Note: the PDK is modified. The flow below ran on IHP SG13G2 with a modified .lib file, in which the cells' delays, pin capacitances and power were randomly rescaled. The results are therefore not those of the original IHP SG13G2. The other PDK files (.lef, .gds, wire RC) are unchanged.

### src/rtl/canny_stream_fuse.sv
// rtl/canny_stream_fuse.sv - delays the source stream to line up with the edge stream, then fuses both under a frame-latched mode
// Optional: define CANNY_ALIGN_CHECK_EN to enable the src/edge lag monitor that drives align_err.
module canny_stream_fuse #(
  parameter int PIX_W  = 16,
  parameter int DELAY  = 15,
  parameter int MODE_W = 3
) (
  input  logic              video_clk,
  input  logic              rst_n,
  input  logic              src_hs,
  input  logic              src_vs,
  input  logic              src_de,
  input  logic [PIX_W-1:0]  src_data,
  input  logic              edge_hs,
  input  logic              edge_vs,
  input  logic              edge_de,
  input  logic              edge_bit,
  input  logic [MODE_W-1:0] mode,
  input  logic [PIX_W-1:0]  edge_color,
  output logic              out_hs,
  output logic              out_vs,
  output logic              out_de,
  output logic [PIX_W-1:0]  out_data,
  output logic [MODE_W-1:0] active_mode,
  output logic              align_err
);
  localparam int PTR_W  = $clog2(DELAY);
  localparam int FILL_W = $clog2(DELAY + 1);

  logic [PIX_W-1:0]  dly_mem [DELAY];
  logic [PTR_W-1:0]  wr_ptr;
  logic [FILL_W-1:0] fill;
  logic [PIX_W-1:0]  dly_data;
  logic [PIX_W-1:0]  colour;
  logic              edge_vs_q;
  logic              vs_rise;
  logic [MODE_W-1:0] eff_mode;
  logic [PIX_W-1:0]  eff_colour;
  logic              sel_hs, sel_vs, sel_de;
  logic [PIX_W-1:0]  pix;

  // Written every clock, so the slot about to be overwritten is exactly DELAY clocks old.
  always_ff @(posedge video_clk) begin
    dly_mem[wr_ptr] <= src_data;
  end

  assign dly_data = (fill == FILL_W'(DELAY)) ? dly_mem[wr_ptr] : '0;

  always_ff @(posedge video_clk or negedge rst_n) begin
    if (!rst_n) begin
      wr_ptr <= '0;
      fill   <= '0;
    end else begin
      wr_ptr <= (wr_ptr == PTR_W'(DELAY - 1)) ? '0 : wr_ptr + PTR_W'(1);
      if (fill != FILL_W'(DELAY))
        fill <= fill + FILL_W'(1);
    end
  end

  // The frame-start pixel already uses the newly captured mode so no pixel mixes two modes.
  assign vs_rise    = edge_vs & ~edge_vs_q;
  assign eff_mode   = vs_rise ? mode : active_mode;
  assign eff_colour = vs_rise ? edge_color : colour;

  always_comb begin
    sel_hs = edge_hs;
    sel_vs = edge_vs;
    sel_de = edge_de;
    pix    = '0;
    case (eff_mode)
      MODE_W'(1): pix = edge_bit ? eff_colour : '0;
      MODE_W'(2): pix = edge_bit ? eff_colour : dly_data;
      MODE_W'(3): pix = edge_bit ? dly_data : '0;
      default: begin
        sel_hs = src_hs;
        sel_vs = src_vs;
        sel_de = src_de;
        pix    = src_data;
      end
    endcase
    if (!sel_de)
      pix = '0;
  end

  always_ff @(posedge video_clk or negedge rst_n) begin
    if (!rst_n) begin
      out_hs      <= 1'b0;
      out_vs      <= 1'b0;
      out_de      <= 1'b0;
      out_data    <= '0;
      active_mode <= '0;
      colour      <= '0;
      edge_vs_q   <= 1'b0;
    end else begin
      out_hs    <= sel_hs;
      out_vs    <= sel_vs;
      out_de    <= sel_de;
      out_data  <= pix;
      edge_vs_q <= edge_vs;
      if (vs_rise) begin
        active_mode <= mode;
        colour      <= edge_color;
      end
    end
  end

`ifdef CANNY_ALIGN_CHECK_EN
  typedef enum logic [1:0] {AC_IDLE, AC_WAIT, AC_COUNT} ac_state_t;

  ac_state_t   ac_state, ac_next;
  logic [10:0] ac_cnt, ac_cnt_next;
  logic        err, err_next;
  logic        src_vs_q, src_de_q, edge_de_q;

  always_ff @(posedge video_clk or negedge rst_n) begin
    if (!rst_n) begin
      ac_state  <= AC_IDLE;
      ac_cnt    <= '0;
      err       <= 1'b0;
      src_vs_q  <= 1'b0;
      src_de_q  <= 1'b0;
      edge_de_q <= 1'b0;
    end else begin
      ac_state  <= ac_next;
      ac_cnt    <= ac_cnt_next;
      err       <= err_next;
      src_vs_q  <= src_vs;
      src_de_q  <= src_de;
      edge_de_q <= edge_de;
    end
  end

  // ac_cnt holds the number of clocks since the first src_de rise of the frame.
  always_comb begin
    ac_next     = ac_state;
    ac_cnt_next = ac_cnt;
    err_next    = err;
    if (src_vs && !src_vs_q) begin
      ac_next = AC_WAIT;
    end else begin
      case (ac_state)
        AC_WAIT: begin
          if (src_de && !src_de_q) begin
            ac_next     = AC_COUNT;
            ac_cnt_next = 11'd1;
          end
        end
        AC_COUNT: begin
          if (edge_de && !edge_de_q) begin
            ac_next = AC_IDLE;
            if (ac_cnt != 11'(DELAY))
              err_next = 1'b1;
          end else if (ac_cnt == 11'h7FF) begin
            ac_next  = AC_IDLE;
            err_next = 1'b1;
          end else begin
            ac_cnt_next = ac_cnt + 11'd1;
          end
        end
        default: ;
      endcase
    end
  end

  assign align_err = err;
`else
  assign align_err = 1'b0;
`endif

endmodule

### config.mk
export PLATFORM = ihp-sg13g2
export DESIGN_NAME = canny_stream_fuse
export DESIGN_NICKNAME = d
export VERILOG_FILES = /design/src/rtl/canny_stream_fuse.sv
export SDC_FILE = /design/constraint.sdc
export NUM_CORES = 1
export LEC_CHECK = 0
export BUFFER_PORTS_ARGS = -buffer_cell sg13g2_buf_2
export CAP_MARGIN = 15
export CORE_MARGIN = 20
export CORE_UTILIZATION = 25
export DETAILED_ROUTE_END_ITERATION = 6
export LIB_FILES = /design/modified/sg13g2_stdcell_typ_1p20V_25C.lib
export MAX_ROUTING_LAYER = Metal4
export PLACE_DENSITY = 0.5
export SLEW_MARGIN = 10
export SYNTH_ARGS = -nofsm -noshare
export SYNTH_HDL_FRONTEND = slang
export SYNTH_SLANG_ARGS = --single-unit
### constraint.sdc
create_clock -name video_clk -period 1.6 [get_ports video_clk]
set_input_delay 0.4 -clock video_clk [delete_from_list [all_inputs] [get_ports video_clk]]
set_output_delay 0.4 -clock video_clk [all_outputs]
set_load 0.02 [all_outputs]
### ihp-sg13g2_excerpts/config.mk
# Some lines of ihp-sg13g2/config.mk
# The design's config.mk overrides what is set with ?=.
export DONT_USE_CELLS += \
sg13g2_lgcp_1 \
sg13g2_sighold \
sg13g2_slgcp_1 \
sg13g2_dfrbp_2
export MIN_ROUTING_LAYER    ?= Metal2
export MAX_ROUTING_LAYER    ?= Metal5
### ihp-sg13g2_excerpts/tech.lef
# Some lines of ihp-sg13g2/lef/sg13g2_tech.lef
LAYER Metal2
  TYPE ROUTING ;
  DIRECTION VERTICAL ;
  PITCH 0.48 ;
  WIDTH 0.20 ;
END Metal2
LAYER Metal3
  TYPE ROUTING ;
  DIRECTION HORIZONTAL ;
  PITCH 0.42 ;
  WIDTH 0.20 ;
END Metal3
LAYER Metal4
  TYPE ROUTING ;
  DIRECTION VERTICAL ;
  PITCH 0.48 ;
  WIDTH 0.20 ;
END Metal4
LAYER Metal5
  TYPE ROUTING ;
  DIRECTION HORIZONTAL ;
  PITCH 0.42 ;
  WIDTH 0.20 ;
END Metal5
# Some lines of ihp-sg13g2/lef/sg13g2_stdcell.lef
SITE CoreSite
  CLASS CORE ;
  SIZE 0.48 BY 3.78 ;
END CoreSite
### ihp-sg13g2_excerpts/setRC.tcl
# Some lines of ihp-sg13g2/setRC.tcl
# kohm/um and pF/um, for estimates until the routed wires are extracted.
set_layer_rc -layer Metal2 -resistance 2.53519E-03 -capacitance 1.69121E-04
set_layer_rc -layer Metal3 -resistance 1.54329E-03 -capacitance 1.82832E-04
set_layer_rc -layer Metal4 -resistance 6.31424E-04 -capacitance 1.66454E-04
set_layer_rc -layer Metal5 -resistance 6.84051E-04 -capacitance 8.57431E-05
set_wire_rc -signal -resistance 2.07259E-03 -capacitance 1.73072E-04
set_wire_rc -clock -resistance 2.48603E-03 -capacitance 1.44812E-04
### ihp-sg13g2_excerpts/modified/cells.lib
/* Modified .lib (not the original IHP SG13G2 values) */
/* An excerpt, not the whole library; the values are the modified ones that the flow read. It holds,
   for a selection of cell families, the type with the most instances after synthesis (run 1). It
   also covers part of the worst setup path after synthesis (run 1). Delay tables are given for some
   arcs of that path, cut to the rows and columns near its slews and loads. Of an arc's conditions,
   only those that set its delay on the path are kept. The other tables are samples, cut to their
   first index points. Everything else is left out. */
/* /design/modified/sg13g2_stdcell_typ_1p20V_25C.lib (modified) */
library (sg13g2_stdcell_typ_1p20V_25C) {
  delay_model : table_lookup;
  capacitive_load_unit (1,pf);
  leakage_power_unit : "1pW";
  time_unit : "1ns";
  voltage_unit : "1V";
  nom_voltage : 1.2;
  power_lut_template (POWER_7x7ds1) {
    variable_1 : input_transition_time;
    variable_2 : total_output_net_capacitance;
  }
  lu_table_template (TIMING_DELAY_7x7ds1) {
    variable_1 : input_net_transition;
    variable_2 : total_output_net_capacitance;
  }
  power_lut_template (passive_POWER_7x1ds1) {
    variable_1 : input_transition_time;
  }
  cell (sg13g2_a221oi_1) {
    area : 14.5152;
    pin (Y) {
      direction : "output";
      function : "!((A1*A2)+(B1*B2)+C1)";
      timing () {
        related_pin : "A2";
        timing_sense : negative_unate;
        timing_type : combinational;
        when : "(A1 * B1 * !B2 * !C1)";
        cell_rise (TIMING_DELAY_7x7ds1) {
          index_1 ("0.0186, 0.0966");
          index_2 ("0.001, 0.0234, 0.039");
          values ( \
            "0.117435, 0.315096, 0.450954", \
            "0.147399, 0.346305, 0.482368" \
          );
        }
      }
    }
    pin (A1) {
      direction : "input";
      capacitance : 0.00314454;
    }
    pin (A2) {
      direction : "input";
      capacitance : 0.00318262;
    }
    pin (B1) {
      direction : "input";
      capacitance : 0.0031;
    }
    pin (B2) {
      direction : "input";
      capacitance : 0.00320183;
    }
    pin (C1) {
      direction : "input";
      capacitance : 0.00302725;
    }
  }
  cell (sg13g2_a22oi_1) {
    area : 10.8486;
    cell_leakage_power : 122.201;
    pin (Y) {
      direction : "output";
      function : "!((A1*A2)+(B1*B2))";
    }
    pin (A1) {
      direction : "input";
      capacitance : 0.00328983;
    }
    pin (A2) {
      direction : "input";
      capacitance : 0.00328143;
    }
    pin (B1) {
      direction : "input";
      capacitance : 0.00322014;
    }
    pin (B2) {
      direction : "input";
      capacitance : 0.00319631;
    }
  }
  cell (sg13g2_and2_1) {
    area : 9.072;
    cell_leakage_power : 170.636;
    pin (X) {
      direction : "output";
      function : "(A*B)";
      timing () {
        related_pin : "A";
        timing_sense : positive_unate;
        timing_type : combinational;
        cell_rise (TIMING_DELAY_7x7ds1) {
          index_1 ("0.0186, 0.0966");
          index_2 ("0.001, 0.0234");
          values ( \
            "0.0424304, 0.0864525", \
            "0.0630318, 0.107677" \
          );
        }
      }
    }
    pin (A) {
      direction : "input";
      capacitance : 0.00221203;
    }
    pin (B) {
      direction : "input";
      capacitance : 0.00220642;
    }
  }
  cell (sg13g2_buf_1) {
    area : 7.2576;
    cell_leakage_power : 91.5631;
    pin (X) {
      direction : "output";
      function : "A";
      internal_power () {
        related_pin : "A";
        rise_power (POWER_7x7ds1) {
          index_1 ("0.0186, 0.0966");
          index_2 ("0.001, 0.0234, 0.039");
          values ( \
            "0.0073716, 0.0079005, 0.00788692", \
            "0.00702153, 0.00745505, 0.00755412" \
          );
        }
      }
    }
    pin (A) {
      direction : "input";
      capacitance : 0.00244446;
    }
  }
  cell (sg13g2_buf_4) {
    area : 14.5152;
    pin (X) {
      direction : "output";
      function : "A";
      timing () {
        related_pin : "A";
        timing_sense : positive_unate;
        timing_type : combinational;
        cell_fall (TIMING_DELAY_7x7ds1) {
          index_1 ("0.0186, 0.0966, 0.174");
          index_2 ("0.001, 0.0936");
          values ( \
            "0.051829, 0.105116", \
            "0.0828714, 0.136996", \
            "0.103356, 0.159211" \
          );
        }
      }
    }
    pin (A) {
      direction : "input";
      capacitance : 0.00399832;
    }
  }
  cell (sg13g2_buf_8) {
    area : 23.5872;
    pin (X) {
      direction : "output";
      function : "A";
      timing () {
        related_pin : "A";
        timing_sense : positive_unate;
        timing_type : combinational;
        cell_rise (TIMING_DELAY_7x7ds1) {
          index_1 ("0.0186, 0.0966");
          index_2 ("0.001, 0.1872, 0.312");
          values ( \
            "0.0463724, 0.10683, 0.14324", \
            "0.0777532, 0.139187, 0.175473" \
          );
        }
      }
    }
    pin (A) {
      direction : "input";
      capacitance : 0.00925104;
    }
  }
  cell (sg13g2_dfrbpq_1) {
    area : 48.9888;
    cell_leakage_power : 673.881;
    pin (Q) {
      direction : "output";
      function : "IQ";
      timing () {
        related_pin : "CLK";
        timing_sense : non_unate;
        timing_type : rising_edge;
        cell_rise (TIMING_DELAY_7x7ds1) {
          index_1 ("0.0186, 0.0966, 0.174");
          index_2 ("0.001, 0.0234");
          values ( \
            "0.126613, 0.17946", \
            "0.157045, 0.210359", \
            "0.177837, 0.231053" \
          );
        }
      }
    }
    pin (CLK) {
      direction : "input";
      capacitance : 0.00274198;
      internal_power () {
        rise_power (passive_POWER_7x1ds1) {
          index_1 ("0.0186, 0.0966, 0.174");
          values ( \
            "0.0100526, 0.00970106, 0.00972508" \
          );
        }
      }
    }
    pin (D) {
      direction : "input";
      capacitance : 0.00140542;
    }
    pin (RESET_B) {
      direction : "input";
      capacitance : 0.00503579;
    }
    ff (IQ,IQN) {
      clear : "RESET_B'";
      clocked_on : "CLK";
      next_state : "D";
    }
  }
  cell (sg13g2_inv_1) {
    area : 5.4432;
    cell_leakage_power : 47.8824;
    pin (Y) {
      direction : "output";
      function : "!(A)";
    }
    pin (A) {
      direction : "input";
      capacitance : 0.00226529;
    }
  }
  cell (sg13g2_inv_8) {
    area : 18.144;
    pin (Y) {
      direction : "output";
      function : "!(A)";
      timing () {
        related_pin : "A";
        timing_sense : negative_unate;
        timing_type : combinational;
        cell_rise (TIMING_DELAY_7x7ds1) {
          index_1 ("0.0186, 0.0966");
          index_2 ("0.001, 0.1872, 0.312");
          values ( \
            "0.0151885, 0.0787039, 0.119114", \
            "0.0279461, 0.118124, 0.160169" \
          );
        }
      }
    }
    pin (A) {
      direction : "input";
      capacitance : 0.0177361;
    }
  }
  cell (sg13g2_mux2_1) {
    area : 18.144;
    cell_leakage_power : 327.631;
    pin (X) {
      direction : "output";
      function : "(!S*A0)+(S*A1)";
      internal_power () {
        related_pin : "S";
        rise_power (POWER_7x7ds1) {
          index_1 ("0.0186, 0.0966");
          index_2 ("0.001, 0.0234");
          values ( \
            "0.00934907, 0.00974109", \
            "0.00925499, 0.00962713" \
          );
        }
      }
    }
    pin (A0) {
      direction : "input";
      capacitance : 0.00294738;
    }
    pin (A1) {
      direction : "input";
      capacitance : 0.00305769;
    }
    pin (S) {
      direction : "input";
      capacitance : 0.00535333;
    }
  }
  cell (sg13g2_mux2_2) {
    area : 19.9584;
    pin (X) {
      direction : "output";
      function : "(!S*A0)+(S*A1)";
      timing () {
        related_pin : "S";
        timing_sense : negative_unate;
        timing_type : combinational;
        when : "(A0 * !A1)";
        cell_fall (TIMING_DELAY_7x7ds1) {
          index_1 ("0.0186, 0.0966");
          index_2 ("0.001, 0.0468");
          values ( \
            "0.143964, 0.214699", \
            "0.173985, 0.244947" \
          );
        }
      }
    }
    pin (A0) {
      direction : "input";
      capacitance : 0.0029384;
    }
    pin (A1) {
      direction : "input";
      capacitance : 0.00304779;
    }
    pin (S) {
      direction : "input";
      capacitance : 0.00534471;
    }
  }
  cell (sg13g2_nand2_1) {
    area : 7.2576;
    cell_leakage_power : 74.746;
    pin (Y) {
      direction : "output";
      function : "!(A*B)";
      timing () {
        related_pin : "A";
        timing_sense : negative_unate;
        timing_type : combinational;
        cell_rise (TIMING_DELAY_7x7ds1) {
          index_1 ("0.0186, 0.0966, 0.174");
          index_2 ("0.001, 0.0234, 0.039");
          values ( \
            "0.0233995, 0.0894661, 0.133999", \
            "0.0450168, 0.133398, 0.17952", \
            "0.0558047, 0.168207, 0.219837" \
          );
        }
      }
    }
    pin (A) {
      direction : "input";
      capacitance : 0.00291479;
    }
    pin (B) {
      direction : "input";
      capacitance : 0.0030079;
    }
  }
  cell (sg13g2_nor2_1) {
    area : 7.2576;
    cell_leakage_power : 99.5082;
    pin (Y) {
      direction : "output";
      function : "!(A+B)";
    }
    pin (A) {
      direction : "input";
      capacitance : 0.0022197;
    }
    pin (B) {
      direction : "input";
      capacitance : 0.00213091;
    }
  }
  cell (sg13g2_nor2b_2) {
    area : 12.7008;
    pin (Y) {
      direction : "output";
      function : "!(A+!B_N)";
      timing () {
        related_pin : "B_N";
        timing_sense : positive_unate;
        timing_type : combinational;
        cell_rise (TIMING_DELAY_7x7ds1) {
          index_1 ("0.0186, 0.0966, 0.174");
          index_2 ("0.001, 0.0468");
          values ( \
            "0.0510622, 0.139088", \
            "0.0757796, 0.163883", \
            "0.0921895, 0.180808" \
          );
        }
      }
    }
    pin (A) {
      direction : "input";
      capacitance : 0.0041403;
    }
    pin (B_N) {
      direction : "input";
      capacitance : 0.00195674;
    }
  }
  cell (sg13g2_o21ai_1) {
    area : 9.072;
    cell_leakage_power : 206.423;
    pin (Y) {
      direction : "output";
      function : "!((A1+A2)*B1)";
      timing () {
        related_pin : "A1";
        timing_sense : negative_unate;
        timing_type : combinational;
        cell_fall (TIMING_DELAY_7x7ds1) {
          index_1 ("0.0186, 0.0966");
          index_2 ("0.001, 0.0234, 0.039");
          values ( \
            "0.0338302, 0.10321, 0.15045", \
            "0.0534449, 0.128885, 0.176467" \
          );
        }
      }
    }
    pin (A1) {
      direction : "input";
      capacitance : 0.00296696;
    }
    pin (A2) {
      direction : "input";
      capacitance : 0.00293973;
    }
    pin (B1) {
      direction : "input";
      capacitance : 0.00282447;
    }
  }
  cell (sg13g2_or2_1) {
    area : 9.072;
    cell_leakage_power : 118.342;
    pin (X) {
      direction : "output";
      function : "(A+B)";
      timing () {
        related_pin : "A";
        timing_sense : positive_unate;
        timing_type : combinational;
        cell_rise (TIMING_DELAY_7x7ds1) {
          index_1 ("0.0186, 0.0966, 0.174");
          index_2 ("0.001, 0.0234, 0.039");
          values ( \
            "0.038893, 0.0844153, 0.114384", \
            "0.064536, 0.110419, 0.140425", \
            "0.0810729, 0.127556, 0.157533" \
          );
        }
      }
    }
    pin (A) {
      direction : "input";
      capacitance : 0.00190094;
    }
    pin (B) {
      direction : "input";
      capacitance : 0.00176878;
    }
  }
  cell (sg13g2_tiehi) {
    area : 7.2576;
    cell_leakage_power : 62.1307;
    pin (L_HI) {
      direction : "output";
      function : "1";
    }
  }
  cell (sg13g2_xor2_1) {
    area : 14.5152;
    cell_leakage_power : 151.55;
    pin (X) {
      direction : "output";
      function : "(A^B)";
      timing () {
        related_pin : "A";
        timing_sense : non_unate;
        timing_type : combinational;
        cell_rise (TIMING_DELAY_7x7ds1) {
          index_1 ("0.0186, 0.0966");
          index_2 ("0.001, 0.0234, 0.039");
          values ( \
            "0.0387593, 0.12584, 0.185482", \
            "0.0576441, 0.147686, 0.207522" \
          );
        }
      }
    }
    pin (A) {
      direction : "input";
      capacitance : 0.00597508;
    }
    pin (B) {
      direction : "input";
      capacitance : 0.00534103;
    }
  }
}
The following results are with the modified .lib, not the original.
Use of the excerpt's cells after synthesis (run 1)

Instances and area:

| cell type                     | count | area of all instances (um2) |
|---|---|---|
| dfrbpq_1                      | 287   | 14059.8 |
| mux2_1                        | 281   | 5098.5 |
| buf_1                         | 62    | 450.0 |
| o21ai_1                       | 38    | 344.7 |
| nand2_1                       | 26    | 188.7 |
| a22oi_1                       | 23    | 249.5 |
| a221oi_1                      | 21    | 304.8 |
| inv_1                         | 18    | 98.0 |
| nor2_1                        | 17    | 123.4 |
| or2_1                         | 14    | 127.0 |
| buf_4                         | 9     | 130.6 |
| and2_1                        | 6     | 54.4 |
| buf_8                         | 3     | 70.8 |
| xor2_1                        | 3     | 43.5 |
| mux2_2                        | 1     | 20.0 |
| inv_8                         | 1     | 18.1 |
| nor2b_2                       | 1     | 12.7 |
| tiehi                         | 1     | 7.3 |
| types not in the excerpt (15) | 164   | 2699.8 |
| all cells                     | 976   | 24101.6 |

Worst setup path after synthesis (run 1), arc by arc

No wires, ideal clock.

Kind: input port to flip-flop
Arrival at the input port: 0.4000 ns

Arcs:

| cell type | pins     | edge in and out | slew at the input (ns) | output load (pF) | arc delay (ns) | output arrival (ns) |
|---|---|---|---|---|---|---|
| nor2b_2   | B_N -> Y | rise -> rise    | 0.0000                 | 0.0094           | 0.0613         | 0.4613 |
| buf_8     | A -> X   | rise -> rise    | 0.0372                 | 0.0202           | 0.0601         | 0.5214 |
| mux2_2    | S -> X   | rise -> fall    | 0.0203                 | 0.0091           | 0.1571         | 0.6785 |
| buf_8     | A -> X   | fall -> fall    | 0.0411                 | 0.0401           | 0.0727         | 0.7512 |
| inv_8     | A -> Y   | fall -> rise    | 0.0258                 | 0.0266           | 0.0254         | 0.7767 |
| o21ai_1   | A1 -> Y  | rise -> fall    | 0.0209                 | 0.0038           | 0.0432         | 0.8199 |
| buf_4     | A -> X   | fall -> fall    | 0.0313                 | 0.0246           | 0.0705         | 0.8904 |
| a221oi_1  | A2 -> Y  | fall -> rise    | 0.0282                 | 0.0029           | 0.1377         | 1.0281 |
| buf_2     | A -> X   | rise -> rise    | 0.1047                 | 0.0172           | 0.1007         | 1.1288 |
| a21o_1    | A1 -> X  | rise -> rise    | 0.0410                 | 0.0014           | 0.0914         | 1.2202 |

Arrival time: 1.2202 ns
Required time: 1.5057 ns
Setup slack: 0.2854 ns

The following results are with the modified .lib, not the original.
==> flow_results.org, run 1 <==
** CTS
- Clock tree synthesis found a total of 287 sinks.
- After clock tree synthesis, the clock-pin slew on the worst setup and hold paths is 0.02 ns.
- CTS Hold Buffers Added :: 0
- Clk Latency, worst-skew pair :: 0.22 ns
- In this run the deepest clock path goes through 3 buffers.
- Count of cells resized by post-cts repair :: 0
- CTS tree :: done
- Num CTS Buffers :: 45
- H-tree depth reported by CTS :: 3
- Post-CTS setup-driven buffer insertion count :: 0
- The cell sitting at the root of the clock tree is a sg13g2_buf_16.

** STA
- In this run the tightest slew margin relative to its limit is 0.859.
- Final Max Slew Viols :: 0
- Static timing analysis puts the maximum clock frequency at 751 MHz.
- Setup violations remaining at the end of the flow were counted as 0.
- Worst-margin pin slew :: 0.354 ns
- Setup repair after global routing left no endpoint under its margin.
- Across all setup checks in the final design, the least slack found is 0.268 ns.
- The worst path in the final design needs a cycle of 1.33 ns, including I/O delays and setup.
- Worst clock skew :: 0.00688 ns
- The hold violation total from the final report came to 0.
- Setup total negative slack on the finished layout was measured at 0 ns.
- Final period util :: 0.832
- The max-fanout violation count was 0.

** Logic synthesis
- The netlist uses 33 different library cells.
- Cells taking the most area after synthesis :: sg13g2_dfrbpq_1 (58%), sg13g2_mux2_1 (21%), sg13g2_mux4_1 (5.8%)
- For this run, the number of Yosys warnings is 1.
- Library cell with the largest summed area after synthesis :: sg13g2_dfrbpq_1
- The share of the Yosys chip area taken by registers is 0.583.
- Averaged over all synthesized cells, the footprint is 24.7 um^2.
- The cell count after synthesis came out at 976.
- Share of the synthesized area in the top cell type :: 0.583
- Synthesized cell area :: 0.0241 mm^2
- Post-synthesis sequential element count :: 287

** Routing
- Initial DRC Count :: 281
- Dividing the detail-routed via count by the number of cells gives 6.01.
- The first detailed-routing pass took 4 iterations.
- After detailed routing, the total wire length is 50,100 um.
- Average wire per cell in the routed design :: 36.8 um
- Count of nets left with antenna violations after detail routing :: 0
- Number of design rule violations left after detail routing :: 0
- Vias :: 8,171

** Layout
- Fraction of layout cells with a size suffix above 1 :: 0.113
- After the last flow step, the layout net total stands at 1,400.
- Layout-stage area growth over the synthesis result :: 19.4%
- Sequential cell area :: 0.0141 mm^2
- Combined area of the multi-input logic cells :: 0.00892 mm^2
- The number of antenna diodes in the final layout is 0.
- The layout has 6,079 filler cells.

** Floorplan
- In this run the count of I/O pins placed on the die edge is 67.
- The floorplan step set the die width to 351 um.
- Site row count :: 81
- Number of well taps :: 0
- The core region is 0.0949 mm^2.
- Die Ht :: 351 um
- Initial cell density of the core :: 0.254
- Area enclosed by the die boundary :: 0.123 mm^2

** Setup path
- CP peak stage delay :: 0.25 ns
- Together, buffers and inverters on the worst path number 2.
- In this run the worst path has a maximum fanout of 8.
- Worst R2R Setup Slack :: 0.27 ns
- STA puts the critical path data required time at 1.72 ns.
- Critical path class :: reg -> reg
- Broken down by cell family, the worst path's largest delay share belongs to buffers and inverters.
- Sequence of cells on the critical path :: buf_2 > nand2_1 > nor3_1 > buf_1 > mux2_1
- Type of origin of the critical path :: flop
- The slowest stage of the critical path is the sg13g2_nor3_1 cell.
- Kind of capture point of the worst setup path :: flop
- Critical path data arrival time :: 1.45 ns

** GRT
- Across every metal layer, demand over resource in global routing totals 0.0735.
- Maximum number of pins on one net before global-route repair :: 9
- The first global-routing pass estimated 73,400 um of wire.
- Congestion Overflow GR :: 0
- Number of global-route vias before repair :: 9,284
- Antenna violations before repair :: 0

** Status
- Status :: finished, final reports clean

** Place
- The congestion estimate from routability-driven global placement came to 0.566.
- IO buf count :: 65
- Final HPWL from detailed placement :: 38,100 um
- Setup slack at placement :: 0.111 ns

** Hold path
- Min-Delay Path Class :: reg -> reg

** Power
- Power density over the cells :: 632 mW/mm^2
- Leakage power :: 4660 nW
- IR drop worst, VDD :: 0.0163 V

** Job
- Maxcap violations :: 0
## worst paths after layout
check                                                 end  depth (start not counted)                       from
worst max-delay path              dly_mem[3][5]$_DFFE_PP_                          5        wr_ptr[0]$_DFF_PN0_
worst min-delay path            dly_mem[14][12]$_DFFE_PP_                          2  dly_mem[14][12]$_DFFE_PP_
worst max register to register    dly_mem[3][5]$_DFFE_PP_                          5        wr_ptr[0]$_DFF_PN0_
worst min register to register  dly_mem[14][12]$_DFFE_PP_                          2  dly_mem[14][12]$_DFFE_PP_
max in group asynchronous             colour[7]$_DFF_PN0_                          3                      rst_n
min in group asynchronous             colour[3]$_DFF_PN0_                          1                      rst_n
## layer usage
| layer | wire, um | track usage | share of wire | up-vias |
|---|---|---|---|---|
| Metal5 | 0 | - | 0 | - |
| Metal3 | 23900 | 0.0918 | 0.48 | 62 |
| Metal4 | 587 | 0 | 0.012 | 0 |
| Metal2 | 25600 | 0.124 | 0.51 | 3805 |
| Metal1 | - | - | - | 4304 |
## power breakdown
group | internal (W) | total (W) | switching (W)
Clock | 0.00577 | 0.00806 | 0.00229
Sequential | 0.00908 | 0.00923 | 0.000152
Combinational | 0.000435 | 0.000900 | 0.000465
Total | 0.0153 | 0.0182 | 0.00291
## cells in the mapped netlist, drive strengths merged
cell and number:
a21o 7, dfrbpq 287, and2 6, nand2 26, a221oi 21, or4 11
or2 14, nand3b 4, buf 112, nand2b 19, nor4 1, nand4 7
tielo 1, nor3 2, a21oi 21, nor2b 5, inv 19, a22oi 23
nand3 5, nor2 17, o21ai 38, or3 2, tiehi 1, mux4 37
and3 5, xor2 3, mux2 282
## sequential cells by signal, indices dropped and copies added (netlist names)
register and cells:
wr_ptr 4, fill 4, active_mode 3, out_vs 1, out_data 16, out_hs 1
dly_mem 240, colour 16, edge_vs_q 1, out_de 1
## through the flow
step,total power [W],instance area (um^2),util,cells,hold WS [ns]
finish,0.0182,28800,0.303,1359,0.238
global placement,0.0102,26500,0.280,1309,0.231
detailed placement,0.0102,26500,0.280,1309,0.234
CTS,0.0183,28800,0.303,1359,0.215
floorplan,0.00983,25800,-,1215,0.221
global route,0.0187,28800,0.303,1359,0.217
## tightest hold or removal path, stage by stage, from the launching register on
cell             delay [ns]
sg13g2_dfrbpq_1        0.13
sg13g2_inv_1           0.04
sg13g2_o21ai_1         0.04
## layout make-up
| class | instances | area share |
|---|---|---|
| inverter | 19 | 0.00404 |
| clock buffer | 50 | 0.0776 |
| tie | 241 | 0.0608 |
| multi-input combinational | 556 | 0.310 |
| sequential | 287 | 0.489 |
| timing repair buffer | 206 | 0.0590 |
## logic make-up (layout without fill, tap and decap cells)
kind of cell    count (synthesis)  count (layout)  synth area share
mux                           319             319             0.271
other cells                     2             241          0.000602
xor+xnor                        3               3           0.00181
simple gates                  124             124            0.0483
compound gates                110             110            0.0489
buf+inv                       131             275            0.0461
flops                         287             287             0.583
## cells in the final DEF, fill, tap and decap left out, drive strengths merged
cell type | Yosys | final
nor2 | 17 | 17
a21oi | 21 | 21
nor3 | 2 | 2
or2 | 14 | 14
nor2b | 5 | 5
a21o | 7 | 7
or3 | 2 | 2
a22oi | 23 | 23
or4 | 11 | 11
xor2 | 3 | 3
nand3 | 5 | 5
tielo | 1 | 1
dfrbpq | 287 | 287
buf | 112 | 256
nand2b | 19 | 19
nand4 | 7 | 7
o21ai | 38 | 38
mux4 | 37 | 37
tiehi | 1 | 240
nand3b | 4 | 4
and3 | 5 | 5
a221oi | 21 | 21
and2 | 6 | 6
mux2 | 282 | 282
nor4 | 1 | 1
inv | 19 | 19
nand2 | 26 | 26
Power figures use the tool's default switching activity.
==> run 2, diff against run 1 <==
- clock period: 1.6 -> 1.4 ns (I/O delays scaled with it)
The following results are with the modified .lib, not the original.
==> run 2 against run 1 <==
Total power up 14%; global-route usage up 0.053 points; hold slack worse by 0.028 ns; maximum frequency up 2.4%; setup slack worse by 0.17 ns; sequential cell count unchanged; via count up 2.1%; first-iteration DRC count down 12%; critical path type unchanged; largest power group unchanged; highest routed layer unchanged.
==> flow_results.org, run 2 (synthesis gave the netlist of run 1 again) <==
** Status
- The run finished with clean final reports.

** STA
- The worst path needs 1.30 ns of the cycle, external delays included.
- Max_slew headroom :: 0.888
- Final period util :: 0.929
- The max-slew violation total from the final report was 0.
- FMAX :: 769 MHz
- Setup violations remaining at the end of the flow were counted as 0.
- Setup repair after global routing missed its margin :: no
- For the final database, setup skew stands at 0.00331 ns.
- Summed over all failing endpoints, the final setup total negative slack is 0 ns.
- Hold Vio Cnt, Final :: 0
- Worst-case setup margin in the final layout :: 0.0995 ns
- For the pin with the worst max-slew slack, the measured transition is 0.282 ns.
- The max-fanout violation count came to 0.
- The tightest hold path in the finished design has a slack of 0.210 ns.

** GRT
- Number of global-route vias before repair :: 9,372
- After global routing the overflow that remains totals 0.
- GRT busiest layer :: Metal2
- Entering global routing, the biggest net connects 9 pins.
- Antenna violations before repair :: 0
- First-pass GRT wire length :: 73,700 um
- In the global route stage, overall resource usage came out at 0.0740.
- Global-route Metal2 utilization :: 0.123
- GR Layer Usage Metal3 :: 0.0935
- Metal4 Resource Use GR :: 0.000654

** Routing
- Dividing the detail-routed wire length by the instance count gives 36.7 um.
- Using the TritonRoute via totals, the vias-per-cell ratio works out to 6.08.
- Number of design rule violations left after detail routing :: 0
- For this block, the initial DRC count from the detailed router was 248.
- Summed over all layers, the routed wires come to 50,300 um.
- Vias :: 8,341
- Count of nets left with antenna violations after detail routing :: 0
- In the detailed route, the total length drawn on Metal3 is 23,900 um.
- Number of iterations in the first detailed-routing pass :: 4
- Metal2 wire length :: 25,800 um
- In the detailed route, the total length drawn on Metal4 is 676 um.

** Layout
- The library cell used most frequently in the layout, excluding fill and tap cells, is sg13g2_dfrbpq_1.
- In the final layout, the registers with the most flip-flops are dly_mem (240), colour (16), out_data (16).
- Relative to the synthesized area, the layout overhead comes to 20.8%.
- The register with the most flip-flops in the final layout is dly_mem.
- Once layout is complete, the cells apart from fillers number 1,371.
- Fraction of layout cells with a size suffix above 1 :: 0.128
- Commonest cells after routing, fill and taps aside :: sg13g2_dfrbpq_1 (287), sg13g2_mux2_1 (281), sg13g2_tiehi (240), sg13g2_buf_2 (100), sg13g2_buf_1 (95)
- Once layout is complete, the utilization of the core stands at 0.307.
- Number of nets in the layout :: 1,412
- The register with the most flip-flops in the layout has 240 of them.
- Total inserted antenna cells :: 0

** Floorplan
- The die is 351 um tall.
- Initial cell density of the core :: 0.254
- Site row count :: 81
- IO Pins :: 67
- Die outline width :: 351 um
- The die covers 0.123 mm^2.
- Placeable Area :: 0.0949 mm^2
- Across the placement rows, the number of tap cells is 0.

** Setup path
- The worst setup path is launched from a flop.
- The kind of cell with the highest combined delay along the critical path is buffers and inverters.
- In this run the worst path has a maximum fanout of 7.
- Critical path class :: reg -> reg
- Data on the critical path arrives at its endpoint at 1.43 ns.
- Data required time at the worst endpoint :: 1.53 ns
- Counting buffers and inverters, the worst setup path is 5 cells deep.
- The worst register-to-register path has a depth of 5.
- Sequence of cells on the critical path :: buf_2 > nand2b_1 > nor2_1 > buf_1 > mux2_1
- CP peak stage delay :: 0.26 ns
- Critical path buffers and inverters :: 2
- The worst setup path is captured at a flop.
- The slowest stage of the critical path belongs to the cell sg13g2_buf_1.

** Place
- Routability-driven placement finished with a final weighted congestion of 0.564.
- Summed over all nets, the half-perimeter wirelength after detailed placement is 37,800 um.
- IO buf count :: 65
- Setup slack at placement :: 0.0248 ns
- After detailed placement, the design holds a cell count of 1,321.

** Power
- For this design the ratio of total power to cell area is 714 mW/mm^2.
- In this run the static leakage power is 4640 nW.
- VDD sags by at most 0.0141 V.

** Hold path
- Min-Delay Path Class :: in -> reg
- Number of stages on the worst hold path :: 1

** CTS
- After clock tree synthesis, the clock-pin slew on the worst setup and hold paths is 0.02 ns.
- The tree is rooted in a sg13g2_buf_16.
- After clock tree synthesis, the repair step resized 0 gates.
- CTS built an H-tree with a depth of 3.
- Counting the buffers created by CTS gives 45.
- The clock passes through at most 3 buffers.
- For this design, the sink count on the clock tree is 287.
- In this run, post-CTS hold repair placed 0 buffers.
- TritonCTS built the clock tree.
- Clk Latency, worst-skew pair :: 0.22 ns
- Buffers added to address setup during post-CTS repair amount to 0.

** Job
- Maxcap violations :: 0
## run 2: changes by cell type in the layout (fill, tap and decap cells not counted), sizes merged
cell | before | now
buf | 256 | 268
## run 2: where the power goes
group / internal, W / total (W) / switching, W
Sequential: 0.0104 / 0.0105 / 0.000173
Clock: 0.00659 / 0.00920 / 0.00260
Combinational: 0.000520 / 0.00106 / 0.000538
## run 2: routing by layer
| metal | vias to the layer above | share of wire |
|---|---|---|
| Metal1 | 4331 | - |
| Metal2 | 3930 | 0.51 |
| Metal3 | 80 | 0.47 |
| Metal4 | 0 | 0.013 |
| Metal5 | - | 0 |
## run 2: worst register-to-register path, stage by stage (launching register included)
cell	delay, ns
sg13g2_dfrbpq_1	0.22
sg13g2_buf_2	0.13
sg13g2_nand2b_1	0.15
sg13g2_nor2_1	0.24
sg13g2_buf_1	0.26
sg13g2_mux2_1	0.19
## run 2: layout make-up
cell class,count,area (um^2)
fillers,6052,65800
flip-flops and latches,287,14100
multi-input cells,556,8920
clock buffers,50,2230
repair buffers,218,2050
tie cells,241,1750
inverters,19,116
## run 2: worst paths after layout
kind,slack [ns],startpoint,endpoint
min reg2reg,0.24,dly_mem[14][3]$_DFFE_PP_,dly_mem[14][3]$_DFFE_PP_
max in group asynchronous,0.67,rst_n,colour[13]$_DFF_PN0_
min in group asynchronous,0.37,rst_n,out_data[1]$_DFF_PN0_
max reg2reg,0.1,wr_ptr[1]$_DFF_PN0_,dly_mem[13][14]$_DFFE_PP_
max,0.1,wr_ptr[1]$_DFF_PN0_,dly_mem[13][14]$_DFFE_PP_
min,0.21,edge_vs,edge_vs_q$_DFF_PN0_
## run 2: stage by stage
stage / total power, W / cell area, um^2
floorplan: 0.0112 / 25800
global placement: 0.0117 / 26900
detailed placement: 0.0117 / 26900
CTS: 0.0209 / 29100
global route: 0.0214 / 29100
finish: 0.0208 / 29100
